This run uses the IHP SG13G2 PDK with a modified .lib file. The gates' delay, capacitance and power values were changed, so the results differ from those of the original IHP SG13G2. The other PDK files (.lef, .gds, wire RC) are unchanged.

$ cat config.mk
export PLATFORM = ihp-sg13g2
export DESIGN_NAME = llc_conflict_replay_buf_flat
export DESIGN_NICKNAME = d
export VERILOG_FILES = /design/src/rtl/llc_conflict_replay_buf_pkg.sv /design/src/rtl/llc_conflict_replay_buf_if.sv /design/src/rtl/llc_conflict_replay_buf.sv /design/src/flat_wrapper.sv
export SDC_FILE = /design/constraint.sdc
export NUM_CORES = 1
export LEC_CHECK = 0
export ABC_AREA = 1
export BUFFER_PORTS_ARGS = -buffer_cell sg13g2_buf_2
export CAP_MARGIN = 40
export CORE_MARGIN = 22
export CORE_UTILIZATION = 45
export DETAILED_ROUTE_END_ITERATION = 8
export GPL_ROUTABILITY_DRIVEN = 0
export GPL_TIMING_DRIVEN = 0
export LIB_FILES = /design/modified/sg13g2_stdcell_typ_1p20V_25C.lib
export PLACE_DENSITY = 0.71
export SETUP_SLACK_MARGIN = 0.4
export SLEW_MARGIN = 20
export SYNTH_ARGS = -nofsm -noshare
export SYNTH_HDL_FRONTEND = slang
export SYNTH_SLANG_ARGS = --single-unit
$ cat constraint.sdc
create_clock -name clk -period 1.6 [get_ports clk]
set_clock_uncertainty 0.2 [all_clocks]
set_input_delay 0.24 -clock clk [delete_from_list [all_inputs] [get_ports clk]]
set_output_delay 0.24 -clock clk [all_outputs]
set_load 0.01 [all_outputs]
$ cat src/rtl/llc_conflict_replay_buf_pkg.sv
// Shared LLC types and constants used by the conflict replay buffer and its interface.
package llc_conflict_replay_buf_pkg;

    localparam int unsigned LINE_ADDR_BITS  = 16;
    localparam int unsigned LLC_SET_BITS    = 8;
    localparam int unsigned N_CONFLICT_BUF  = 4;
    localparam int unsigned CONFLICT_INFO_W = 8;

    typedef logic [LINE_ADDR_BITS-1:0] line_addr_t;
    typedef logic [LLC_SET_BITS-1:0]   llc_set_t;

    typedef struct packed {
        line_addr_t                 addr;
        logic [CONFLICT_INFO_W-1:0] info;
        logic                       ready;
    } llc_conflict_entry_t;

endpackage

$ cat src/rtl/llc_conflict_replay_buf_if.sv
// Push / wake / replay bundle between the request path, the MSHR retire logic and the conflict buffer.
interface llc_conflict_replay_buf_if
    import llc_conflict_replay_buf_pkg::*;
#(
    parameter int unsigned DEPTH  = N_CONFLICT_BUF,
    parameter int unsigned INFO_W = CONFLICT_INFO_W
);
    localparam int unsigned CNT_W = $clog2(DEPTH + 1);

    logic              push_valid;
    logic              push_ready;
    line_addr_t        push_addr;
    logic [INFO_W-1:0] push_info;
    logic              wake_valid;
    llc_set_t          wake_set;
    logic              set_conflict;
    line_addr_t        conflict_addr;
    logic [INFO_W-1:0] conflict_info;
    logic              set_req_from_conflict;
    logic [CNT_W-1:0]  count;
    logic              full;
    logic              empty;
    logic              err_pop;

    modport master (
        output push_valid, push_addr, push_info, wake_valid, wake_set, set_req_from_conflict,
        input  push_ready, set_conflict, conflict_addr, conflict_info, count, full, empty, err_pop
    );

    modport slave (
        input  push_valid, push_addr, push_info, wake_valid, wake_set, set_req_from_conflict,
        output push_ready, set_conflict, conflict_addr, conflict_info, count, full, empty, err_pop
    );

endinterface

$ cat src/rtl/llc_conflict_replay_buf.sv
// In-order replay buffer for LLC requests blocked on a set owned by an in-flight MSHR.
module llc_conflict_replay_buf
    import llc_conflict_replay_buf_pkg::*;
#(
    parameter int unsigned DEPTH  = N_CONFLICT_BUF,
    parameter int unsigned INFO_W = CONFLICT_INFO_W
) (
    input logic                      clk,
    input logic                      rst,
    llc_conflict_replay_buf_if.slave bus
);
    localparam int unsigned PTR_W = (DEPTH > 1) ? $clog2(DEPTH) : 1;
    localparam int unsigned CNT_W = $clog2(DEPTH + 1);

    line_addr_t        addr_q [DEPTH];
    logic [INFO_W-1:0] info_q [DEPTH];
    logic [DEPTH-1:0]  valid_q;
    logic [DEPTH-1:0]  ready_q;
    logic [DEPTH-1:0]  wake_hit;
    logic [PTR_W-1:0]  wr_ptr;
    logic [PTR_W-1:0]  rd_ptr;
    logic [CNT_W-1:0]  count_q;
    logic              err_q;
    logic              full_w;
    logic              empty_w;
    logic              sc_w;
    logic              do_push;
    logic              do_pop;
    logic              push_wake;

    function automatic logic [PTR_W-1:0] ptr_next(input logic [PTR_W-1:0] p);
        return (p == PTR_W'(DEPTH - 1)) ? '0 : p + PTR_W'(1);
    endfunction

    for (genvar g = 0; g < DEPTH; g++) begin : g_wake
        assign wake_hit[g] = bus.wake_valid && valid_q[g] &&
                             (addr_q[g][LLC_SET_BITS-1:0] == bus.wake_set);
    end

    always_comb begin
        full_w    = (count_q == CNT_W'(DEPTH));
        empty_w   = (count_q == '0);
        sc_w      = !empty_w && ready_q[rd_ptr];
        do_push   = bus.push_valid && !full_w;
        do_pop    = bus.set_req_from_conflict && sc_w;
        push_wake = bus.wake_valid && (bus.push_addr[LLC_SET_BITS-1:0] == bus.wake_set);
    end

    // Storage (addr/info) is deliberately left out of reset; only the valid/ready bookkeeping clears.
    always_ff @(posedge clk) begin
        if (rst) begin
            wr_ptr  <= '0;
            rd_ptr  <= '0;
            count_q <= '0;
            valid_q <= '0;
            ready_q <= '0;
            err_q   <= 1'b0;
        end else begin
            for (int unsigned i = 0; i < DEPTH; i++) begin
                if (wake_hit[i]) ready_q[i] <= 1'b1;
            end
            // Pop is applied after wake so a same-cycle wake on the head cannot resurrect it.
            if (do_pop) begin
                valid_q[rd_ptr] <= 1'b0;
                ready_q[rd_ptr] <= 1'b0;
                rd_ptr          <= ptr_next(rd_ptr);
            end
            if (do_push) begin
                addr_q[wr_ptr]  <= bus.push_addr;
                info_q[wr_ptr]  <= bus.push_info;
                valid_q[wr_ptr] <= 1'b1;
                ready_q[wr_ptr] <= push_wake;
                wr_ptr          <= ptr_next(wr_ptr);
            end
            if (do_push && !do_pop)      count_q <= count_q + CNT_W'(1);
            else if (!do_push && do_pop) count_q <= count_q - CNT_W'(1);
            if (bus.set_req_from_conflict && !sc_w) err_q <= 1'b1;
        end
    end

    assign bus.push_ready    = !full_w;
    assign bus.set_conflict  = sc_w;
    assign bus.conflict_addr = addr_q[rd_ptr];
    assign bus.conflict_info = info_q[rd_ptr];
    assign bus.count         = count_q;
    assign bus.full          = full_w;
    assign bus.empty         = empty_w;
    assign bus.err_pop       = err_q;

endmodule

$ cat src/flat_wrapper.sv
// flat-port wrapper written by rule: the top's interface ports become plain ports
module llc_conflict_replay_buf_flat import llc_conflict_replay_buf_pkg::*;
#(
    parameter int unsigned DEPTH  = N_CONFLICT_BUF,
    parameter int unsigned INFO_W = CONFLICT_INFO_W
)
  (clk, rst, bus_push_valid, bus_push_addr, bus_push_info, bus_wake_valid, bus_wake_set, bus_set_req_from_conflict, bus_push_ready, bus_set_conflict, bus_conflict_addr, bus_conflict_info, bus_count, bus_full, bus_empty, bus_err_pop);
  llc_conflict_replay_buf_if #(.DEPTH(DEPTH), .INFO_W(INFO_W)) bus_i ();
  input logic clk;
  input logic rst;
  input wire logic [$bits(bus_i.push_valid)-1:0] bus_push_valid;
  input wire logic [$bits(bus_i.push_addr)-1:0] bus_push_addr;
  input wire logic [$bits(bus_i.push_info)-1:0] bus_push_info;
  input wire logic [$bits(bus_i.wake_valid)-1:0] bus_wake_valid;
  input wire logic [$bits(bus_i.wake_set)-1:0] bus_wake_set;
  input wire logic [$bits(bus_i.set_req_from_conflict)-1:0] bus_set_req_from_conflict;
  output wire logic [$bits(bus_i.push_ready)-1:0] bus_push_ready;
  output wire logic [$bits(bus_i.set_conflict)-1:0] bus_set_conflict;
  output wire logic [$bits(bus_i.conflict_addr)-1:0] bus_conflict_addr;
  output wire logic [$bits(bus_i.conflict_info)-1:0] bus_conflict_info;
  output wire logic [$bits(bus_i.count)-1:0] bus_count;
  output wire logic [$bits(bus_i.full)-1:0] bus_full;
  output wire logic [$bits(bus_i.empty)-1:0] bus_empty;
  output wire logic [$bits(bus_i.err_pop)-1:0] bus_err_pop;
  assign bus_i.push_valid = bus_push_valid;
  assign bus_i.push_addr = bus_push_addr;
  assign bus_i.push_info = bus_push_info;
  assign bus_i.wake_valid = bus_wake_valid;
  assign bus_i.wake_set = bus_wake_set;
  assign bus_i.set_req_from_conflict = bus_set_req_from_conflict;
  assign bus_push_ready = bus_i.push_ready;
  assign bus_set_conflict = bus_i.set_conflict;
  assign bus_conflict_addr = bus_i.conflict_addr;
  assign bus_conflict_info = bus_i.conflict_info;
  assign bus_count = bus_i.count;
  assign bus_full = bus_i.full;
  assign bus_empty = bus_i.empty;
  assign bus_err_pop = bus_i.err_pop;
  llc_conflict_replay_buf #(.DEPTH(DEPTH), .INFO_W(INFO_W)) u_core (.clk(clk), .rst(rst), .bus(bus_i));
endmodule
$ cat ihp-sg13g2_excerpts/config.mk
# From ihp-sg13g2/config.mk (excerpt)
# A value set with ?= is a default, which the design's own settings replace.
export DONT_USE_CELLS += \
sg13g2_lgcp_1 \
sg13g2_sighold \
sg13g2_slgcp_1 \
sg13g2_dfrbp_2
export CORE_MARGIN ?= 17.5
export PLACE_DENSITY ?= 0.65
export MIN_ROUTING_LAYER    ?= Metal2
export MAX_ROUTING_LAYER    ?= Metal5
$ cat ihp-sg13g2_excerpts/tech.lef
# From ihp-sg13g2/lef/sg13g2_tech.lef (excerpt)
LAYER Metal1
  TYPE ROUTING ;
  DIRECTION HORIZONTAL ;
  PITCH 0.42 ;
  WIDTH 0.16 ;
END Metal1
LAYER Metal2
  TYPE ROUTING ;
  DIRECTION VERTICAL ;
  PITCH 0.48 ;
  WIDTH 0.20 ;
END Metal2
LAYER Metal3
  TYPE ROUTING ;
  DIRECTION HORIZONTAL ;
  PITCH 0.42 ;
  WIDTH 0.20 ;
END Metal3
LAYER Metal4
  TYPE ROUTING ;
  DIRECTION VERTICAL ;
  PITCH 0.48 ;
  WIDTH 0.20 ;
END Metal4
LAYER Metal5
  TYPE ROUTING ;
  DIRECTION HORIZONTAL ;
  PITCH 0.42 ;
  WIDTH 0.20 ;
END Metal5
# From ihp-sg13g2/lef/sg13g2_stdcell.lef (excerpt)
SITE CoreSite
  CLASS CORE ;
  SIZE 0.48 BY 3.78 ;
END CoreSite
$ cat ihp-sg13g2_excerpts/setRC.tcl
# From ihp-sg13g2/setRC.tcl (excerpt)
# Resistance in kohm and capacitance in pF, per um of wire. Final timing uses extracted values instead.
set_layer_rc -layer Metal2 -resistance 2.53519E-03 -capacitance 1.69121E-04
set_layer_rc -layer Metal3 -resistance 1.54329E-03 -capacitance 1.82832E-04
set_layer_rc -layer Metal4 -resistance 6.31424E-04 -capacitance 1.66454E-04
set_layer_rc -layer Metal5 -resistance 6.84051E-04 -capacitance 8.57431E-05
set_wire_rc -signal -resistance 2.07259E-03 -capacitance 1.73072E-04
set_wire_rc -clock -resistance 2.48603E-03 -capacitance 1.44812E-04
$ cat ihp-sg13g2_excerpts/modified/cells.lib
/* Modified .lib (not the original IHP SG13G2 values) */
/* An excerpt, not the whole library; the values are the modified ones that the flow read. Cells:
   for some kinds of gate, the type with the most total area after synthesis (run 1). Some cells of
   the worst setup path after synthesis (run 1) are included. Some of that path's arcs have their
   delay table, with only the index points near the path's slews and loads. The other tables are
   samples, cut to their first index points. Other cells, attributes and tables are omitted. */
/* /design/modified/sg13g2_stdcell_typ_1p20V_25C.lib (modified) */
library (sg13g2_stdcell_typ_1p20V_25C) {
  delay_model : table_lookup;
  capacitive_load_unit (1,pf);
  leakage_power_unit : "1pW";
  time_unit : "1ns";
  voltage_unit : "1V";
  nom_voltage : 1.2;
  power_lut_template (POWER_7x7ds1) {
    variable_1 : input_transition_time;
    variable_2 : total_output_net_capacitance;
  }
  lu_table_template (TIMING_DELAY_7x7ds1) {
    variable_1 : input_net_transition;
    variable_2 : total_output_net_capacitance;
  }
  power_lut_template (passive_POWER_7x1ds1) {
    variable_1 : input_transition_time;
  }
  cell (sg13g2_a21oi_1) {
    area : 9.072;
    cell_leakage_power : 263.297;
    pin (Y) {
      direction : "output";
      function : "!((A1*A2)+B1)";
      internal_power () {
        related_pin : "B1";
        rise_power (POWER_7x7ds1) {
          index_1 ("0.0186, 0.0966");
          index_2 ("0.001, 0.0234, 0.039");
          values ( \
            "0.00310874, 0.003729, 0.00367178", \
            "0.00302634, 0.00338401, 0.00345059" \
          );
        }
      }
    }
    pin (A1) {
      direction : "input";
      capacitance : 0.00319476;
    }
    pin (A2) {
      direction : "input";
      capacitance : 0.00323246;
    }
    pin (B1) {
      direction : "input";
      capacitance : 0.00305099;
    }
  }
  cell (sg13g2_a21oi_2) {
    area : 14.5152;
    pin (Y) {
      direction : "output";
      function : "!((A1*A2)+B1)";
      timing () {
        related_pin : "A2";
        timing_sense : negative_unate;
        timing_type : combinational;
        cell_fall (TIMING_DELAY_7x7ds1) {
          index_1 ("0.0186, 0.0966");
          index_2 ("0.001, 0.0468");
          values ( \
            "0.0390961, 0.132408", \
            "0.0659525, 0.1683" \
          );
        }
      }
    }
    pin (A1) {
      direction : "input";
      capacitance : 0.00616182;
    }
    pin (A2) {
      direction : "input";
      capacitance : 0.0064451;
    }
    pin (B1) {
      direction : "input";
      capacitance : 0.00597852;
    }
  }
  cell (sg13g2_buf_1) {
    area : 7.2576;
    cell_leakage_power : 168.785;
    pin (X) {
      direction : "output";
      function : "A";
    }
    pin (A) {
      direction : "input";
      capacitance : 0.00224076;
    }
  }
  cell (sg13g2_buf_8) {
    area : 23.5872;
    pin (X) {
      direction : "output";
      function : "A";
      timing () {
        related_pin : "A";
        timing_sense : positive_unate;
        timing_type : combinational;
        cell_rise (TIMING_DELAY_7x7ds1) {
          index_1 ("0.174, 0.3294, 0.6408");
          index_2 ("0.001, 0.1872");
          values ( \
            "0.131286, 0.215624", \
            "0.170767, 0.260059", \
            "0.225201, 0.3251" \
          );
        }
      }
    }
    pin (A) {
      direction : "input";
      capacitance : 0.00848012;
    }
  }
  cell (sg13g2_dfrbpq_1) {
    area : 48.9888;
    cell_leakage_power : 781.089;
    pin (Q) {
      direction : "output";
      function : "IQ";
      timing () {
        related_pin : "CLK";
        timing_sense : non_unate;
        timing_type : rising_edge;
        cell_rise (TIMING_DELAY_7x7ds1) {
          index_1 ("0.0186, 0.0966");
          index_2 ("0.001, 0.0234");
          values ( \
            "0.14537, 0.206047", \
            "0.180311, 0.241523" \
          );
        }
      }
    }
    pin (CLK) {
      direction : "input";
      capacitance : 0.00204956;
      internal_power () {
        rise_power (passive_POWER_7x1ds1) {
          index_1 ("0.0186, 0.0966");
          values ( \
            "0.00994212, 0.00959445" \
          );
        }
      }
    }
    pin (D) {
      direction : "input";
      capacitance : 0.00105052;
    }
    pin (RESET_B) {
      direction : "input";
      capacitance : 0.00376413;
    }
    ff (IQ,IQN) {
      clear : "RESET_B'";
      clocked_on : "CLK";
      next_state : "D";
    }
  }
  cell (sg13g2_inv_1) {
    area : 5.4432;
    cell_leakage_power : 173.889;
    pin (Y) {
      direction : "output";
      function : "!(A)";
    }
    pin (A) {
      direction : "input";
      capacitance : 0.00272408;
    }
  }
  cell (sg13g2_inv_4) {
    area : 10.8864;
    pin (Y) {
      direction : "output";
      function : "!(A)";
      timing () {
        related_pin : "A";
        timing_sense : negative_unate;
        timing_type : combinational;
        cell_fall (TIMING_DELAY_7x7ds1) {
          index_1 ("0.0966, 0.174");
          index_2 ("0.001, 0.0936");
          values ( \
            "0.0358179, 0.131798", \
            "0.044726, 0.169822" \
          );
        }
      }
    }
    pin (A) {
      direction : "input";
      capacitance : 0.01066;
    }
  }
  cell (sg13g2_nand2_1) {
    area : 7.2576;
    cell_leakage_power : 147.055;
    pin (Y) {
      direction : "output";
      function : "!(A*B)";
      timing () {
        related_pin : "A";
        timing_sense : negative_unate;
        timing_type : combinational;
        cell_rise (TIMING_DELAY_7x7ds1) {
          index_1 ("0.0186, 0.0966, 0.174");
          index_2 ("0.001, 0.0234");
          values ( \
            "0.0411196, 0.157217", \
            "0.0791071, 0.234419", \
            "0.0980645, 0.295587" \
          );
        }
      }
    }
    pin (A) {
      direction : "input";
      capacitance : 0.00271277;
    }
    pin (B) {
      direction : "input";
      capacitance : 0.00279943;
    }
  }
  cell (sg13g2_nor2_1) {
    area : 7.2576;
    cell_leakage_power : 184.09;
    pin (Y) {
      direction : "output";
      function : "!(A+B)";
      internal_power () {
        related_pin : "B";
        rise_power (POWER_7x7ds1) {
          index_1 ("0.0186, 0.0966, 0.174");
          index_2 ("0.001, 0.0234, 0.039");
          values ( \
            "0.00311319, 0.00369548, 0.00369898", \
            "0.00299693, 0.00334247, 0.00339197", \
            "0.00321169, 0.00331164, 0.00333818" \
          );
        }
      }
    }
    pin (A) {
      direction : "input";
      capacitance : 0.00316231;
    }
    pin (B) {
      direction : "input";
      capacitance : 0.00303582;
    }
  }
  cell (sg13g2_nor3_2) {
    area : 16.3296;
    pin (Y) {
      direction : "output";
      function : "!(A+B+C)";
      timing () {
        related_pin : "C";
        timing_sense : negative_unate;
        timing_type : combinational;
        cell_rise (TIMING_DELAY_7x7ds1) {
          index_1 ("0.0186, 0.0966");
          index_2 ("0.001, 0.0468");
          values ( \
            "0.0476868, 0.261132", \
            "0.0716132, 0.291324" \
          );
        }
      }
    }
    pin (A) {
      direction : "input";
      capacitance : 0.00599008;
    }
    pin (B) {
      direction : "input";
      capacitance : 0.00598187;
    }
    pin (C) {
      direction : "input";
      capacitance : 0.00579472;
    }
  }
  cell (sg13g2_tiehi) {
    area : 7.2576;
    cell_leakage_power : 116.132;
    pin (L_HI) {
      direction : "output";
      function : "1";
    }
  }
  cell (sg13g2_xor2_1) {
    area : 14.5152;
    cell_leakage_power : 389.964;
    pin (X) {
      direction : "output";
      function : "(A^B)";
      timing () {
        related_pin : "A";
        timing_sense : non_unate;
        timing_type : combinational;
        cell_rise (TIMING_DELAY_7x7ds1) {
          index_1 ("0.0186, 0.0966, 0.174");
          index_2 ("0.001, 0.0234, 0.039");
          values ( \
            "0.0546154, 0.17732, 0.261361", \
            "0.0812258, 0.208103, 0.292417", \
            "0.0975105, 0.234016, 0.319036" \
          );
        }
      }
    }
    pin (A) {
      direction : "input";
      capacitance : 0.00620489;
    }
    pin (B) {
      direction : "input";
      capacitance : 0.00554646;
    }
  }
}
Results with the modified .lib:
# Use of the excerpt's cells after synthesis (run 1)
# synth_cells_by_type
cell_type	n	area_um2
dfrbpq_1	114	5584.7
a21oi_1	155	1406.2
nor2_1	165	1197.5
inv_1	138	751.2
xor2_1	15	217.7
buf_1	26	188.7
a21oi_2	11	159.7
buf_8	6	141.5
nand2_1	8	58.1
nor3_2	2	32.7
inv_4	2	21.8
tiehi	1	7.3
types not in the excerpt (14)	150	1524.8
all cells	793	11291.7

# Worst setup path after synthesis (run 1), arc by arc
# OpenSTA, ideal clock, no wires.
# synth_path_start
path_kind	reg-to-reg
launch_clk_at_ns	0.0000
# synth_path_arcs
cell_type	pins	edges	input_slew_ns	fanout	output_load_pF	cell_delay_ns
dfrbpq_1	CLK to Q	rise to rise	0.0000	4	0.0219	0.1936
nor2_2	B to Y	rise to fall	0.0906	2	0.0137	0.0656
inv_4	A to Y	fall to rise	0.0451	3	0.0122	0.0346
nor2_2	B to Y	rise to fall	0.0278	3	0.0184	0.0468
nor2_2	B to Y	fall to rise	0.0423	4	0.0202	0.1024
inv_4	A to Y	rise to fall	0.1057	6	0.0236	0.0611
nor2_2	B to Y	fall to rise	0.0430	4	0.0149	0.0849
inv_2	A to Y	rise to fall	0.0844	2	0.0088	0.0503
nor3_2	C to Y	fall to rise	0.0346	5	0.0369	0.2208
buf_8	A to X	rise to rise	0.2699	10	0.0452	0.1764
buf_16	A to X	rise to rise	0.0513	10	0.0654	0.0939
a21oi_2	A2 to Y	rise to fall	0.0349	1	0.0011	0.0448
# synth_capture
arrival_time_ns	1.1752
required_time_ns	1.2862
slack_ns	0.1110

Results with the modified .lib:
==> results by group, run 1 <==
Global route
  • Number of antenna violations at the first check in global routing: 0
  • All-Layer GR Usage: 0.1152
  • First-pass GRT wire length: 52930 µm
  • Largest net degree at the start of global routing: 17
  • GRT overflow: 0
  • Vias in the first global route: 6946

Floorplanning
  • FP Rows: 41
  • Initial Util: 0.4614
  • Ports: between 60 and 70
  • Core Area: 0.02447 mm²
  • # Taps: 0
  • Die Y: a little over 200 µm
  • DIE AREA: between 0.04 and 0.05 mm²
  • Chip Width: roughly 200 µm

Power and ir drop
  • Clock share of power: 0.408
  • Sw frac: 0.2255
  • Internal power: 9.208 mW
  • Peak VDD IR: a little over 8000 µV
  • Pwr/cell area: 605.1 mW/mm²
  • Switching pwr: 2.681 mW
  • Combinational power share: 0.196
  • Tot Pwr: around 12 mW
  • Lkg Pwr: ~1100 nW
  • Flop pwr share: 0.396

STA
  • Final slew viol count: 0
  • Final hold viol count: 0
  • Total negative slack: -15.92 ns
  • Pins over their fanout limit: 1
  • RSZ-0062 raised after global routing: true
  • Worst Setup Slack, final: -0.2539 ns
  • Setup violators final: 139
  • Fmax: 0.5394 GHz
  • Worst Tran Pin Value: 0.5129 ns
  • Max_slew headroom: 0.7954
  • Min Tclk post-route: 1.854 ns
  • Period utilisation layout: 1.159

Yosys
  • Top cells by area, synth: dfrbpq_1 49%, a21oi_1 12%, nor2_1 11%
  • Syn Inst Count: 793
  • Post-synth top area share: 0.4946
  • Synth Flop Type: dfrbpq_1
  • FF+latch count, synth: ~110
  • Synth area leader: dfrbpq_1
  • YS warnings: 1
  • Synth unique cells: 26
  • Synthesized cell area: 0.01129 mm²
  • Register area share after synthesis: 0.4946
  • Syn Area/Cell: 14.24 µm²
  • Synth top cells by count: 165 x nor2_1, 155 x a21oi_1, 138 x inv_1
  • Most frequent cell after synthesis: nor2_1

Drt
  • 1st-pass router iterations: 5
  • Starting DRT DRC Count: around 810
  • Post-route ant nets: 0
  • Via Count: 7483
  • Routed len/inst: 34.93 µm
  • DRC Markers: 0
  • Drt total wl: about 41000 µm
  • Vias/cell: 6.299

Layout
  • Nets: 1213
  • Fill count: 767
  • N_diodes: 0
  • Area growth syn-to-layout: 73.99%
  • Share of post-route cells with drive strength above 1: 0.4091
  • Register Area: 0.005596 mm²
  • Multi-input logic area: 0.005307 mm²

Flow run
  • Max Cap Viol: 0

Setup path
  • Crit-path slowest cell: dfrbpq_2
  • CP Launch Type: flop
  • FF-to-FF Start: u_core.bus.count[0]$_SDFFE_PP0P_
  • Critical path's largest stage delay: 0.19 ns
  • R2R depth: 18
  • Cell seen most often among critical-path stages: buf_1
  • CP Capture Type: flop
  • Critical R2R Capture: u_core.wr_ptr[1]$_SDFFE_PP0P_
  • Critical Path End: u_core.wr_ptr[1]$_SDFFE_PP0P_
  • Setup CP Type: reg2reg
  • Critical path, cell by cell: nor2_2 -> inv_4 -> nor2_2 -> nor2_2 -> inv_4 -> buf_8 -> nor2_2 -> inv_2 -> buf_1 -> buf_1 -> buf_1 -> buf_1 -> buf_1 -> buf_1 -> buf_1 -> buf_1 -> buf_2 -> a21oi_2
  • Arrival @ worst endpoint: 1.96 ns
  • Setup crit start: u_core.bus.count[0]$_SDFFE_PP0P_
  • Maximum fanout along the worst path: 2
  • Worst R2R Setup Slack: -0.25 ns
  • CP required: 1.71 ns

Clock tree
  • Register clock-pin slew on the reported worst setup and hold paths: around 0.030 ns
  • TritonCTS clock tree: built
  • H-tree Lvls: 5
  • CTS sink count: 114
  • Worst-Skew Late Latency: 0.43 ns
  • Clock root buffer: buf_8
  • CTS buffer count: 49
  • CTS max path bufs: 3

Place
  • Port buffer count: 62
  • Hpwl dp: 20860 µm

Worst hold path
  • Hold Path Depth: 2
  • Worst min path class: reg2reg

Status
  • Failing checks: max-fanout violations, negative setup slack
  • Outcome: complete, but fails checks
==> stage by stage <==
step / utilization / instances / worst slack [ns] / area [µm²] / hold WS, ns
finish: 0.8028 / 1188 / -0.2539 / 19650 / 0.06601
global placement: 0.5307 / 968 / -0.09065 / 12990 / 0.06002
detailed placement: 0.5413 / 1004 / -0.7781 / 13250 / 0.06509
floorplan: - / 906 / 0.1111 / 12430 / 0.06547
global route: 0.8028 / 1188 / -0.3397 / 19650 / 0.07778
CTS: 0.7600 / 1160 / -0.1657 / 18600 / 0.01087
==> power by group through the flow <==
| stage | Combinational (mW) | Sequential [mW] | Clock, mW |
|---|---|---|---|
| floorplan | 1.10 | 4.48 | 0 |
| global placement | 1.42 | 4.55 | 0 |
| detailed placement | 1.47 | 4.57 | 0 |
| CTS | 1.91 | 4.60 | 4.76 |
| global route | 2.47 | 4.74 | 5.01 |
| finish | 2.33 | 4.71 | 4.85 |
==> timing repair <==
action                                  CTS  global route
endpoints found under the hold margin    99             0
endpoints found under the setup margin  140           144
gates cloned                              0             0
pin swaps                                31            32
setup buffers                            67            28
hold buffers                             26             0
resized for setup                       350           114
==> cell families (layout without fill, tap and decap cells) <==
family / count (synthesis) / count (layout) / synth area share
AND/OR/NAND/NOR: 274 / 274 / 0.1968
flip-flops: 114 / 114 / 0.4946
AO/OA/AOI/OAI: 197 / 197 / 0.1691
XOR/XNOR: 17 / 17 / 0.02185
buffers and inverters: 190 / 472 / 0.1170
other: 1 / 114 / 0.0006427
==> worst min path at each step <==
stage,start,to,slack [ns]
after global routing,rst,u_core.addr_q[0][4]$_DFFE_PP_,0.08
after global placement,u_core.bus.err_pop$_SDFFE_PP0P_,u_core.bus.err_pop$_SDFFE_PP0P_,0.06
after floorplan,u_core.addr_q[1][10]$_DFFE_PP_,u_core.addr_q[1][10]$_DFFE_PP_,0.07
after detailed placement,u_core.bus.err_pop$_SDFFE_PP0P_,u_core.bus.err_pop$_SDFFE_PP0P_,0.07
final,u_core.bus.err_pop$_SDFFE_PP0P_,u_core.bus.err_pop$_SDFFE_PP0P_,0.07
after CTS,rst,u_core.addr_q[0][4]$_DFFE_PP_,0.01
==> area by class of cell <==
cell class,instances,area share
flip-flops and latches,114,0.2848
multi-input cells,488,0.2701
repair buffers,219,0.2118
clock buffers,63,0.08172
plain buffers,45,0.06492
inverters,145,0.04451
tie cells,114,0.04211
==> registers in the layout (all words and copies together), names as in the netlist, named ones only <==
register,cells
u_core.bus.count,3
u_core.ready_q,4
u_core.bus.err_pop,1
u_core.info_q,32
u_core.valid_q,4
u_core.wr_ptr,2
u_core.rd_ptr,2
u_core.addr_q,64
==> layer usage <==
| layer | up-vias | wire length (µm) | track usage |
|---|---|---|---|
| Metal4 | 32 | 5226 | 0.01222 |
| Metal5 | - | 192 | 0 |
| Metal2 | 3529 | 19560 | 0.2901 |
| Metal3 | 641 | 16520 | 0.1731 |
| Metal1 | 3281 | - | - |
==> placed cells by master (no fill, tap or decap) <==
master	instances
a21oi_1	52
a21oi_2	114
a221oi_1	2
a22oi_1	29
buf_1	58
buf_16	77
buf_2	79
buf_4	7
buf_8	80
dfrbpq_1	108
dfrbpq_2	6
dlygate4sd3_1	26
inv_1	122
inv_2	15
inv_4	6
inv_8	2
nand2_1	7
nand2_2	2
nand3_1	1
nor2_1	90
nor2_2	81
nor2b_1	52
nor2b_2	5
nor3_1	11
nor3_2	12
nor4_1	13
tiehi	114
xnor2_1	2
xor2_1	15
==> worst max-delay path: cells and delay by family (launching register included) <==
family | cells | cell delay (ns)
compound gates | 1 | 0.06
simple gates | 4 | 0.30
buf+inv | 13 | 0.99
flops | 1 | 0.19
Note: power is estimated with default switching activity, not from simulation.
==> run 2: changes to the inputs <==
--- a/config.mk
+++ b/config.mk
@@ -7,14 +7,13 @@
 export LEC_CHECK = 0
 export ABC_AREA = 1
 export BUFFER_PORTS_ARGS = -buffer_cell sg13g2_buf_2
-export CAP_MARGIN = 40
 export CORE_MARGIN = 22
 export CORE_UTILIZATION = 45
 export DETAILED_ROUTE_END_ITERATION = 8
 export GPL_ROUTABILITY_DRIVEN = 0
 export GPL_TIMING_DRIVEN = 0
 export LIB_FILES = /design/modified/sg13g2_stdcell_typ_1p20V_25C.lib
-export PLACE_DENSITY = 0.71
+export PLACE_DENSITY = 0.66
 export SETUP_SLACK_MARGIN = 0.4
 export SLEW_MARGIN = 20
 export SYNTH_ARGS = -nofsm -noshare
Results with the modified .lib:
==> run 2 against run 1 <==
Against the previous run: the run still ends with max-fanout violations, negative setup slack unresolved; sequential share of layout area down 0.25 points; clock power barely moved; die area stayed put.
==> results by group, run 2 (synthesis gave the netlist of run 1 again) <==
Status
  • Outcome: complete, but fails checks
  • Failing checks: max-fanout violations, negative setup slack

Setup path
  • Arrival @ worst endpoint: 1.98 ns
  • CP required: roughly 1.7 ns
  • R2R depth: 16
  • Setup CP Type: reg2reg
  • Maximum fanout along the worst path: 8
  • CP Capture Type: flop
  • Critical R2R Capture: u_core.info_q[0][6]$_DFFE_PP_
  • Worst R2R Setup Slack: -0.29 ns
  • FF-to-FF Start: u_core.bus.count[1]$_SDFFE_PP0P_
  • CP Launch Type: flop

STA
  • Worst Setup Slack, final: -0.2935 ns
  • Period utilisation layout: 1.183
  • Max_slew headroom: 0.7821
  • Final slew viol count: 0
  • Fmax: 0.5281 GHz
  • RSZ-0062 raised after global routing: true
  • Min Tclk post-route: 1.893 ns
  • Final hold viol count: 0
  • Pins over their fanout limit: 1
  • Setup violators final: 122
  • Worst Tran Pin Value: roughly 0.55 ns
  • WHS: 0.07372 ns

Worst hold path
  • Hold path start: u_core.info_q[0][4]$_DFFE_PP_
  • Hold Path Depth: 2
  • WHS Endpoint: u_core.info_q[0][4]$_DFFE_PP_
  • Worst min path class: reg2reg

Layout
  • Area growth syn-to-layout: 75.56%
  • Finished Layout Cells: 1203
  • Most frequent cells in the layout: 123 x inv_1, 119 x a21oi_2, 114 x tiehi
  • Most common library cell in the layout ignoring fill and taps: inv_1
  • Regs by FF count: u_core.addr_q (64), u_core.info_q (32)
  • Fill count: 769
  • Cell area after layout: 0.01983 mm²
  • Nets: between 1000 and 1500
  • Share of post-route cells with drive strength above 1: 0.4115
  • Final core utilization: 0.8101
  • Max FFs per register: 64
  • Reg with most FFs: u_core.addr_q
  • N_diodes: 0

Floorplanning
  • Ports: 69
  • DIE AREA: 0.04097 mm²
  • Core Area: 0.02447 mm²
  • Die Y: 202.4 µm
  • FP Rows: 41
  • # Taps: 0
  • Initial Util: 0.4614
  • Chip Width: a little over 200 µm

Drt
  • Starting DRT DRC Count: 714
  • Vias/cell: roughly 6.3
  • Drt total wl: 43000 µm
  • DRC Markers: 0
  • 1st-pass router iterations: 4
  • Post-route ant nets: 0
  • Routed len/inst: 35.74 µm
  • Via Count: 7613

Power and ir drop
  • Peak VDD IR: between 6000 and 7000 µV
  • Lkg Pwr: 1039 nW
  • Pwr/cell area: 600.6 mW/mm²

Clock tree
  • CTS sink count: roughly 110
  • Register clock-pin slew on the reported worst setup and hold paths: about 0.03 ns
  • TritonCTS clock tree: built
  • H-tree Lvls: 5
  • Clock root buffer: buf_8
  • CTS max path bufs: 3
  • Worst-Skew Late Latency: 0.42 ns
  • CTS buffer count: 49

Place
  • Post-DP Area: between 0.01 and 0.015 mm²
  • Port buffer count: 62
  • Post-Place Cells: between 1000 and 1500
  • Hpwl dp: 20780 µm

Global route
  • Number of antenna violations at the first check in global routing: 0
  • First-pass GRT wire length: around 52000 µm
  • GRT overflow: 0
  • Vias in the first global route: 6713
  • Largest net degree at the start of global routing: 17
  • All-Layer GR Usage: 0.1147

Flow run
  • Max Cap Viol: 0
run 2: cell count changes in the layout (fill, tap and decap cells not counted), moves of 2 or more:
cell,before,now
nor3_1,11,8
a21oi_1,52,47
inv_4,6,8
buf_1,58,68
nor2_2,81,76
nor2_1,90,95
buf_16,77,74
inv_2,15,13
nor3_2,12,15
buf_8,80,89
a21oi_2,114,119
run 2: worst max-delay path by stage:
| stage | end | start | slack, ns |
|---|---|---|---|
| floorplan | u_core.addr_q[1][13]$_DFFE_PP_ | u_core.bus.count[1]$_SDFFE_PP0P_ | 0.11 |
| global placement | u_core.addr_q[2][13]$_DFFE_PP_ | bus_push_valid | -0.1 |
| detailed placement | u_core.info_q[1][4]$_DFFE_PP_ | bus_push_valid | -0.75 |
| CTS | bus_conflict_addr[5] | flop | -0.17 |
| global route | bus_conflict_addr[11] | flop | -0.37 |
| finish | u_core.info_q[0][6]$_DFFE_PP_ | u_core.bus.count[1]$_SDFFE_PP0P_ | -0.29 |
run 2: through the flow:
| step | worst slack, ns | setup TNS, ns | power (mW) |
|---|---|---|---|
| 6_report | -0.2935 | -16.55 | 11.91 |
| 3_3_place_gp | -0.09660 | -3.127 | 5.978 |
| 2_1_floorplan | 0.1111 | 0 | 5.580 |
| 5_1_grt | -0.3703 | -24.74 | 12.23 |
| 4_1_cts | -0.1655 | -3.260 | 11.26 |
| 3_5_place_dp | -0.7516 | -40.72 | 6.034 |
run 2: power breakdown:
group	total, mW	internal, mW	switching, mW
Clock	4.88	3.64	1.24
Sequential	4.69	4.26	0.433
Combinational	2.34	1.29	1.05
Total	11.9	9.19	2.72
run 2: what timing repair did:
item	in CTS	in global routing
endpoints found under the setup margin	140	144
endpoints found under the hold margin	99	0
hold buffers	26	0
pin swaps	34	33
gates resized for setup	338	132
setup buffers	74	36
run 2: routing by layer:
layer   wire length [µm]  GRT usage  part of all wire
Metal5               175          0            0.0041
Metal4              5403    0.01093              0.13
Metal3             17230     0.1634              0.40
Metal2             20190     0.3015              0.47
run 2: cell type report:
cell class / instances / area (µm²) / area share
Sequential cell: 114 / 5597 / 0.2823
Multi-Input combinational cell: 488 / 5349 / 0.2698
Timing Repair Buffer: 234 / 4244 / 0.2141
Clock buffer: 63 / 1606 / 0.08099
Buffer: 45 / 1334 / 0.06726
Inverter: 145 / 869.1 / 0.04384
Tie cell: 114 / 827.4 / 0.04173
run 2: critical path: stages, from the launching register on:
cell and delay, ns:
dfrbpq_2 0.19, nor2_2 0.06, inv_4 0.04, nor2_2 0.05, nor2_2 0.11, inv_4 0.08
buf_8 0.10, buf_8 0.08, nor3_2 0.11, nor2b_2 0.17, buf_8 0.12, buf_8 0.09
buf_16 0.07, buf_16 0.07, buf_16 0.09, nor2_2 0.04, a21oi_1 0.09
